$ cat src/rtl/mips_reg_file_sb_pkg.sv
// Shared defaults and types for the pipelined MIPS register file with hazard scoreboard.
package mips_rf_pkg;
  localparam int          DATA_W   = 32;
  localparam int          NUM_REGS = 32;
  localparam int          ADDR_W   = $clog2(NUM_REGS);
  localparam int          SP_INDEX = 29;
  localparam logic [31:0] SP_INIT  = 32'h0000_1FFF;

  typedef logic [ADDR_W-1:0] reg_idx_t;
  typedef logic [DATA_W-1:0] reg_word_t;

  localparam reg_idx_t ZERO_REG = '0;
endpackage

$ cat src/rtl/mips_reg_file_sb_if.sv
// Decode/writeback-facing bus of the register file: read ports, write port, issue reservation, hazard outputs.
interface mips_reg_file_sb_if #(
  parameter int DATA_W   = mips_rf_pkg::DATA_W,
  parameter int NUM_REGS = mips_rf_pkg::NUM_REGS,
  parameter int ADDR_W   = $clog2(NUM_REGS)
);
  logic [ADDR_W-1:0]   Read_Reg_1, Read_Reg_2;
  logic [DATA_W-1:0]   Read_Data_1, Read_Data_2;
  logic [ADDR_W-1:0]   Write_Reg;
  logic [DATA_W-1:0]   Write_Data;
  logic                Reg_Write;
  logic                Issue_Valid;
  logic [ADDR_W-1:0]   Issue_Reg;
  logic                Use_1, Use_2;
  logic                Stall;
  logic [NUM_REGS-1:0] Pending;

  modport master (
    output Read_Reg_1, Read_Reg_2, Write_Reg, Write_Data, Reg_Write,
           Issue_Valid, Issue_Reg, Use_1, Use_2,
    input  Read_Data_1, Read_Data_2, Stall, Pending
  );

  modport slave (
    input  Read_Reg_1, Read_Reg_2, Write_Reg, Write_Data, Reg_Write,
           Issue_Valid, Issue_Reg, Use_1, Use_2,
    output Read_Data_1, Read_Data_2, Stall, Pending
  );
endinterface

$ cat src/rtl/mips_reg_file_sb_scoreboard.sv
// In-flight write tracker: per-register pending bits and RAW stall generation.
// REG_FILE_BYPASS_EN lets a same-cycle writeback cancel the stall on its operand.
module mips_rf_scoreboard #(
  parameter int NUM_REGS = mips_rf_pkg::NUM_REGS,
  parameter int ADDR_W   = $clog2(NUM_REGS)
) (
  input  logic                Clock,
  input  logic                Reset_n,
  input  logic                issue_valid,
  input  logic [ADDR_W-1:0]   issue_reg,
  input  logic                reg_write,
  input  logic [ADDR_W-1:0]   write_reg,
  input  logic                use_1,
  input  logic                use_2,
  input  logic [ADDR_W-1:0]   rd_reg_1,
  input  logic [ADDR_W-1:0]   rd_reg_2,
  output logic [NUM_REGS-1:0] pending,
  output logic                stall
);
  logic [NUM_REGS-1:0] pend_q, pend_d;
  logic                clr1, clr2;

  // Set is applied after clear so a re-issue on the writeback edge stays outstanding.
  always_comb begin
    pend_d = pend_q;
    if (reg_write && write_reg != '0)
      pend_d[write_reg] = 1'b0;
    if (issue_valid && issue_reg != '0)
      pend_d[issue_reg] = 1'b1;
    pend_d[0] = 1'b0;
  end

  always_ff @(posedge Clock or negedge Reset_n)
    if (!Reset_n) pend_q <= '0;
    else          pend_q <= pend_d;

`ifdef REG_FILE_BYPASS_EN
  assign clr1 = reg_write && (write_reg == rd_reg_1) && (rd_reg_1 != '0);
  assign clr2 = reg_write && (write_reg == rd_reg_2) && (rd_reg_2 != '0);
`else
  assign clr1 = 1'b0;
  assign clr2 = 1'b0;
`endif

  assign stall   = (use_1 && pend_q[rd_reg_1] && !clr1) ||
                   (use_2 && pend_q[rd_reg_2] && !clr2);
  assign pending = pend_q;
endmodule

$ cat src/rtl/mips_reg_file_sb.sv
// Pipelined MIPS register file: 2 combinational reads, 1 synchronous write, r0 = 0, SP preset, RAW scoreboard.
// REG_FILE_BYPASS_EN forwards same-cycle write data to matching read ports.
module mips_reg_file_sb
  import mips_rf_pkg::*;
#(
  parameter int               DATA_W   = mips_rf_pkg::DATA_W,
  parameter int               NUM_REGS = mips_rf_pkg::NUM_REGS,
  parameter int               ADDR_W   = $clog2(NUM_REGS),
  parameter int               SP_INDEX = mips_rf_pkg::SP_INDEX,
  parameter logic [DATA_W-1:0] SP_INIT = DATA_W'(mips_rf_pkg::SP_INIT)
) (
  input  logic                 Clock,
  input  logic                 Reset_n,
  mips_reg_file_sb_if.slave    bus
);
  localparam logic [ADDR_W-1:0] ZERO_IDX = ADDR_W'(ZERO_REG);

  logic [NUM_REGS-1:0][DATA_W-1:0] regs_q, regs_d;
  logic                            wr_en;

  assign wr_en = bus.Reg_Write && (bus.Write_Reg != ZERO_IDX);

  always_comb begin
    regs_d = regs_q;
    if (wr_en)
      regs_d[bus.Write_Reg] = bus.Write_Data;
  end

  always_ff @(posedge Clock or negedge Reset_n)
    if (!Reset_n) begin
      regs_q           <= '0;
      regs_q[SP_INDEX] <= SP_INIT;
    end else begin
      regs_q <= regs_d;
    end

  function automatic logic [DATA_W-1:0] rd_mux(
    input logic [ADDR_W-1:0]               idx,
    input logic [NUM_REGS-1:0][DATA_W-1:0] regs,
    input logic                            we,
    input logic [ADDR_W-1:0]               widx,
    input logic [DATA_W-1:0]               wdata
  );
    logic [DATA_W-1:0] r;
    r = regs[idx];
`ifdef REG_FILE_BYPASS_EN
    if (we && widx == idx) r = wdata;
`else
    if (we && widx == idx && wdata != wdata) r = '0;  // keeps the port list build-independent
`endif
    if (idx == ZERO_IDX) r = '0;
    return r;
  endfunction

  assign bus.Read_Data_1 = rd_mux(bus.Read_Reg_1, regs_q, wr_en, bus.Write_Reg, bus.Write_Data);
  assign bus.Read_Data_2 = rd_mux(bus.Read_Reg_2, regs_q, wr_en, bus.Write_Reg, bus.Write_Data);

  mips_rf_scoreboard #(.NUM_REGS(NUM_REGS), .ADDR_W(ADDR_W)) u_sb (
    .Clock       (Clock),
    .Reset_n     (Reset_n),
    .issue_valid (bus.Issue_Valid),
    .issue_reg   (bus.Issue_Reg),
    .reg_write   (bus.Reg_Write),
    .write_reg   (bus.Write_Reg),
    .use_1       (bus.Use_1),
    .use_2       (bus.Use_2),
    .rd_reg_1    (bus.Read_Reg_1),
    .rd_reg_2    (bus.Read_Reg_2),
    .pending     (bus.Pending),
    .stall       (bus.Stall)
  );
endmodule
$ cat src/flat_wrapper.sv
// flat-port wrapper written by rule: the top's interface ports become plain ports
module mips_reg_file_sb_flat import mips_rf_pkg::*;
#(
  parameter int               DATA_W   = mips_rf_pkg::DATA_W,
  parameter int               NUM_REGS = mips_rf_pkg::NUM_REGS,
  parameter int               ADDR_W   = $clog2(NUM_REGS),
  parameter int               SP_INDEX = mips_rf_pkg::SP_INDEX,
  parameter logic [DATA_W-1:0] SP_INIT = DATA_W'(mips_rf_pkg::SP_INIT)
)
  (Clock, Reset_n, bus_Read_Reg_1, bus_Read_Reg_2, bus_Write_Reg, bus_Write_Data, bus_Reg_Write, bus_Issue_Valid, bus_Issue_Reg, bus_Use_1, bus_Use_2, bus_Read_Data_1, bus_Read_Data_2, bus_Stall, bus_Pending);
  mips_reg_file_sb_if #(.DATA_W(DATA_W), .NUM_REGS(NUM_REGS), .ADDR_W(ADDR_W)) bus_i ();
  input  logic Clock;
  input  logic Reset_n;
  input wire logic [$bits(bus_i.Read_Reg_1)-1:0] bus_Read_Reg_1;
  input wire logic [$bits(bus_i.Read_Reg_2)-1:0] bus_Read_Reg_2;
  input wire logic [$bits(bus_i.Write_Reg)-1:0] bus_Write_Reg;
  input wire logic [$bits(bus_i.Write_Data)-1:0] bus_Write_Data;
  input wire logic [$bits(bus_i.Reg_Write)-1:0] bus_Reg_Write;
  input wire logic [$bits(bus_i.Issue_Valid)-1:0] bus_Issue_Valid;
  input wire logic [$bits(bus_i.Issue_Reg)-1:0] bus_Issue_Reg;
  input wire logic [$bits(bus_i.Use_1)-1:0] bus_Use_1;
  input wire logic [$bits(bus_i.Use_2)-1:0] bus_Use_2;
  output wire logic [$bits(bus_i.Read_Data_1)-1:0] bus_Read_Data_1;
  output wire logic [$bits(bus_i.Read_Data_2)-1:0] bus_Read_Data_2;
  output wire logic [$bits(bus_i.Stall)-1:0] bus_Stall;
  output wire logic [$bits(bus_i.Pending)-1:0] bus_Pending;
  assign bus_i.Read_Reg_1 = bus_Read_Reg_1;
  assign bus_i.Read_Reg_2 = bus_Read_Reg_2;
  assign bus_i.Write_Reg = bus_Write_Reg;
  assign bus_i.Write_Data = bus_Write_Data;
  assign bus_i.Reg_Write = bus_Reg_Write;
  assign bus_i.Issue_Valid = bus_Issue_Valid;
  assign bus_i.Issue_Reg = bus_Issue_Reg;
  assign bus_i.Use_1 = bus_Use_1;
  assign bus_i.Use_2 = bus_Use_2;
  assign bus_Read_Data_1 = bus_i.Read_Data_1;
  assign bus_Read_Data_2 = bus_i.Read_Data_2;
  assign bus_Stall = bus_i.Stall;
  assign bus_Pending = bus_i.Pending;
  mips_reg_file_sb #(.DATA_W(DATA_W), .NUM_REGS(NUM_REGS), .ADDR_W(ADDR_W), .SP_INDEX(SP_INDEX), .SP_INIT(SP_INIT)) u_core (.Clock(Clock), .Reset_n(Reset_n), .bus(bus_i));
endmodule
$ cat config.mk
export PLATFORM = asap7
export DESIGN_NAME = mips_reg_file_sb_flat
export DESIGN_NICKNAME = d
export VERILOG_FILES = /design/src/rtl/mips_reg_file_sb_pkg.sv /design/src/rtl/mips_reg_file_sb_if.sv /design/src/rtl/mips_reg_file_sb_scoreboard.sv /design/src/rtl/mips_reg_file_sb.sv /design/src/flat_wrapper.sv
export SDC_FILE = /design/constraint.sdc
export NUM_CORES = 2
export LEC_CHECK = 0
export ABC_CLOCK_PERIOD_IN_PS = 460
export BUFFER_PORTS_ARGS = -buffer_cell BUFx2_ASAP7_75t_R
export CORE_ASPECT_RATIO = 1.75
export CORE_MARGIN = 1
export CORE_UTILIZATION = 30
export CORNER = TC
export DETAILED_ROUTE_END_ITERATION = 8
export GPL_TIMING_DRIVEN = 0
export PLACE_DENSITY = 0.49
export SYNTH_ARGS = -nofsm -noshare
export SYNTH_HDL_FRONTEND = slang
export SYNTH_HIERARCHICAL = 1
export SYNTH_MINIMUM_KEEP_SIZE = 0
export SYNTH_SLANG_ARGS = --single-unit
$ cat constraint.sdc
# times in ps, capacitances in fF
create_clock -name Clock -period 460 [get_ports Clock]
set_clock_uncertainty 15 [all_clocks]
set_input_delay 46 -clock Clock [delete_from_list [all_inputs] [get_ports Clock]]
set_output_delay 46 -clock Clock [all_outputs]
set_load 1 [all_outputs]
* Word level (Yosys, flattened, before mapping)
Index checks and enable logic that the tools add are counted.
Cells by class: equal/unequal tests 0, magnitude comparators 6, multipliers 0, add/subtract/negate cells 0, muxes and demuxes 19, bitwise operators 3, reduce and logical (&&, ||, !) cells 11, shift-type cells 0, div/mod/pow operators 0
Operators by type and width (count):
- 1024-bit bitwise mux | 1
- 32-bit binary-select mux with 5-bit select | 2
- 32-bit two-way mux | 7
- 32-bit demux with 5-bit select | 1
- 32-bit bitwise AND | 1
- 32-bit NOT | 1
- 32-bit bitwise OR | 1
- 5-bit by 6-bit less-than comparator with 1-bit output, second input constant | 4
- 1-bit binary-select mux with 5-bit select | 2
- 1-bit demux with 5-bit select | 2
- 5-bit by 1-bit greater-or-equal comparator with 1-bit output, second input constant | 2
- 5-bit zero test | 2
- 5-bit nonzero test | 2
- 1-bit logical AND | 6
- 1-bit two-way mux | 4
- 1-bit logical OR | 1
Storage, ports and cells: bits in writable memories 0, ROM bits 0, memories kept 0, bits in latches 0, logic and storage cells 72, register bits 1055

* Longest topological paths before layout
depth in word-level cells 9, gate-level depth with buffers 9

* Cells and area by module
The synthesis kept the hierarchy.
Modules (own cells, without submodules):
- mips_reg_file_sb | cells each 6921, area an instance 916.222 um2, times used 1
- mips_rf_scoreboard | cells each 284, area an instance 33.621 um2, times used 1

* Worst setup path after synthesis
Ideal clock, no wire load.
kind input port to output port, from input bus_Read_Reg_2[0], to output bus_Read_Data_2[28], data required time 399.0 ps, arrival 264.7 ps, slack 134.3 ps, buffers on the path 5, stages 8, path through BUFx3 -> BUFx6f -> BUFx3 -> BUFx3 -> BUFx2 -> OA211x2 -> OR4x1 -> AO31x2
Between the ends: longest elaborated chain between the ends 3, elaborated cells between the ends (all ways) 4
Ends and longest elaborated chain:
- start: declaration | line flat_wrapper.sv:15 | input wire logic [$bits(bus_i.Read_Reg_2)-1:0] bus_Read_Reg_2;
- 32-bit binary-select mux with 5-bit select | line mips_reg_file_sb.sv:45 | r = regs[idx];
- 32-bit two-way mux (implied by the code) | line mips_reg_file_sb.sv:45
- 32-bit two-way mux (*) | line mips_reg_file_sb.sv:51 | if (idx == ZERO_IDX) r = '0;
- end: declaration | line flat_wrapper.sv:24 | output wire logic [$bits(bus_i.Read_Data_2)-1:0] bus_Read_Data_2;
Mark *: on every way between the ends. The rest lies on a longest branch, timed or not. The select of a mux whose other input is x is not followed.

* Final worst setup path
from input bus_Read_Reg_2[0], to output bus_Read_Data_2[17]
Same word-level chain as after synthesis.

==> summary.txt <==
Critical path type: input pin to output pin
Max cap viols: 0
Sw power: 0.00334 W
Compound-Gate Fraction of Synth Area: 0.283
Slowest CP cell: BUFx2
Layout Utilization: 0.343
Slew margin rel.: 0.0851
Largest net degree at the start of global routing: 90
Cell Int Power: 0.00611 W
CTS root buf: BUFx16f
FILL cells: 15200
Leak: 717 nW
Hold_ws: 25.1 ps
Die Ht: 76.4 um
CTS H-Tree Depth: 2
Post-synth top area share: 0.408
Die area: 3400 um^2
Yosys reg bits: 1023
Routed vias/inst: 9.32
Clock share of power: 0.248
Cell count after synthesis: 7205
Adder-Cell Fraction of Synth Area: 0
Reg power frac: 0.412
Placed cells: 9078
Worst setup margin: -7.67 ps
Worst-margin pin slew: 293 ps
Cell breakdown of the critical path: BUFx3 > BUFx6f > BUFx3 > BUFx3 > BUFx2 > OA211x2 > OR4x1 > AO31x2 > BUFx2
Main synth FF type: DFFASRHQNx1
Netlist cell types: 35
Largest family of logic cells by synthesized area: compound AO/OA/AOI/OAI gates
Global-route wire length before repair: 63600 um
Switch share: 0.354
Run status: complete, but fails checks
Antenna diodes: 0
ANT nets after route: 0
Minimum clock period after layout: 468 ps
Top post-synthesis cells by area: DFFASRHQNx1, AO21x1, OA211x2
Initial Utilization: 0.301
CP Buf/Inv Count: 6
Final cell count without fillers: 9441
Peak Freq: 2.14 GHz
Most frequent CP cell: BUFx3
Cell Area, Synth: 950 um^2
Routability cong.: 0.745
Crit path capture type: output pin
Core area: 3160 um^2
Simple-gate portion of the synthesized area: 0.224
Max VDD drop: 4.42 mV
Initial DRC Count: 2777
Drt first pass iters: 6
# rows: 275
Final count of negative-setup-slack endpoints: 34
# DRC: 0
Syn. warnings: 34
Power Density: 8720 nW/um^2
Xor and xnor fraction of the mapped netlist area: 0
Average size of a mapped cell: 0.132 um^2
RSZ-0062 raised after global routing: yes
Setup crit start kind: input pin
Worst Path Required: 399 ps
Share of layout cells above drive strength 1: 0.291
CP Max Fanout: 10
Skew-Pair Late Insertion Delay: 103 ps
Num CTS Buffers: 54
Max incr delay on CP: 55 ps
Hold Fails Final Rpt: 0
Worst Path Arrival: 407 ps
Pins Over Slew Limit: 0
Clock Tree Buf Depth: 3
Commonest cells in the netlist: AO21x1, DFFASRHQNx1, NOR2x1
GRT overflow: 0
Final net count: 8767
CTS tree: done
Clk slew on worst S/H paths: 19 ps
GR Util All Layers: 0.172
Failing checks: setup timing
DIE WIDTH: 44.5 um
Final Cycle Share: 1.02
Sequential share of the synthesized area: 0.408
Async set-reset flop share out of synthesis: 1.00
Vias: 88000
Detailed Route WL: 51300 um
Logic pwr share: 0.340
I/O pin count: 155
Setup Slack @ Placement: -55.3 ps
Vias in the first global route: 71200
Layout area overhead: 14.0%
Dpl hpwl: 40800 um
Area leader, netlist: DFFASRHQNx1
Routed wire per std cell: 5.43 um
CP top delay family: buffers and inverters
Hold/Removal Path Class: input pin to flip-flop
Top-count cell post-synth: AO21x1
Port bufs: 150
Num Clock Sinks: 1023
final timing paths:
check / slack, ps / cells past startpoint / from / end
hold / removal: 25 / 6 / bus_Write_Data[15] / u_core/regs_q[719]
max in group asynchronous: 3 / 10 / Reset_n / u_core/regs_q[312]
min in group asynchronous: 31 / 7 / Reset_n / u_core/regs_q[774]
setup reg to reg: 252 / 4 / u_core/regs_q[805] / u_core/regs_q[805]
setup / recovery: -8 / 9 / bus_Read_Reg_2[0] / bus_Read_Data_2[17]
hold reg to reg: 43 / 1 / u_core/regs_q[580] / u_core/regs_q[580]
per-layer routing:
layer  vias to the layer above  global-route usage  wire length [um]
M3                        8544               0.386             26700
M4                        2238              0.0430              4960
M2                       50400               0.270             12800
M6                         101             0.00278               111
M7                           -              0.0146               494
M1                       26700                   -                 -
M5                         127               0.126              6230
worst reg2reg max path: cells and delay by family, from the launching register on:
family / cells / stage delay, ps
DFF: 1 / 80
AOI/OAI and AO/OA: 1 / 19
and+or+nand+nor: 1 / 15
buffers and inverters: 2 / 65
cells in the final DEF (no fill, tap or decap), types with 8 or more instances in the layout:
master / instances
AO221x1: 106
INVx4: 8
NOR2x1: 839
BUFx2: 933
INVx1: 532
INVx3: 10
TIEHIx1: 1023
OA31x2: 24
BUFx24: 64
AND3x1: 230
AO33x2: 20
OA211x2: 732
AOI22x1: 12
DFFASRHQNx1: 1023
OR2x2: 31
AO31x2: 27
AO21x1: 1182
OAI21x1: 67
AND2x2: 205
NAND2x1: 815
OA221x2: 23
BUFx3: 186
OR3x1: 249
INVx2: 8
BUFx8: 9
AOI221x1: 44
OAI22x1: 15
BUFx6f: 26
OR4x1: 43
OA21x2: 208
AOI211x1: 9
cells by family after synthesis:
logic type      after synthesis
compound gates             2479
buf+inv                    1275
flops                      1023
other cells                   3
simple gates               2425
state kept, by name, indices dropped and copies added, names as in the netlist:
name	flops
u_core/u_sb/pending	31
u_core/regs_q	992
what timing repair did:
| action | in CTS | in global routing |
|---|---|---|
| setup buffers | 70 | 8 |
| pin swaps | 40 | 6 |
| gates cloned | 0 | 2 |
| hold buffers | 183 | 0 |
| gates resized for setup | 44 | 18 |
| setup endpoints to repair | 46 | 116 |
| hold endpoints to repair | 1259 | 0 |
layout make-up:
| class | instances | area (um^2) | share of cell area |
|---|---|---|---|
| Tap cell | 688 | 20.1 | 0.0185 |
| Timing Repair Buffer | 427 | 38.8 | 0.0358 |
| Inverter | 540 | 23.7 | 0.0219 |
| Multi-Input combinational cell | 4904 | 482 | 0.445 |
| Buffer | 735 | 57.1 | 0.0527 |
| Sequential cell | 1023 | 388 | 0.358 |
| Tie cell | 1024 | 44.8 | 0.0413 |
| Clock inverter | 23 | 2.25 | 0.00207 |
| Clock buffer | 77 | 26.7 | 0.0246 |
power by group through the flow:
stage | Sequential, W | Clock (W) | Combinational [W]
3_3_place_gp | 0.00407 | 0 | 0.00291
4_1_cts | 0.00388 | 0.00234 | 0.00312
3_5_place_dp | 0.00396 | 0 | 0.00296
5_1_grt | 0.00391 | 0.00241 | 0.00328
2_1_floorplan | 0.00379 | 0 | 0.00233
6_report | 0.00389 | 0.00235 | 0.00322
through the flow:
stage	TNS [ps]	instance area, um^2	power [W]
global placement	-1647740	1030	0.00698
finish	-107	1080	0.00945
global route	-3.24	1080	0.00960
detailed placement	-1369	1030	0.00691
floorplan	0	995	0.00611
CTS	-52.6	1080	0.00934
Note: power is estimated with default switching activity, not from simulation.
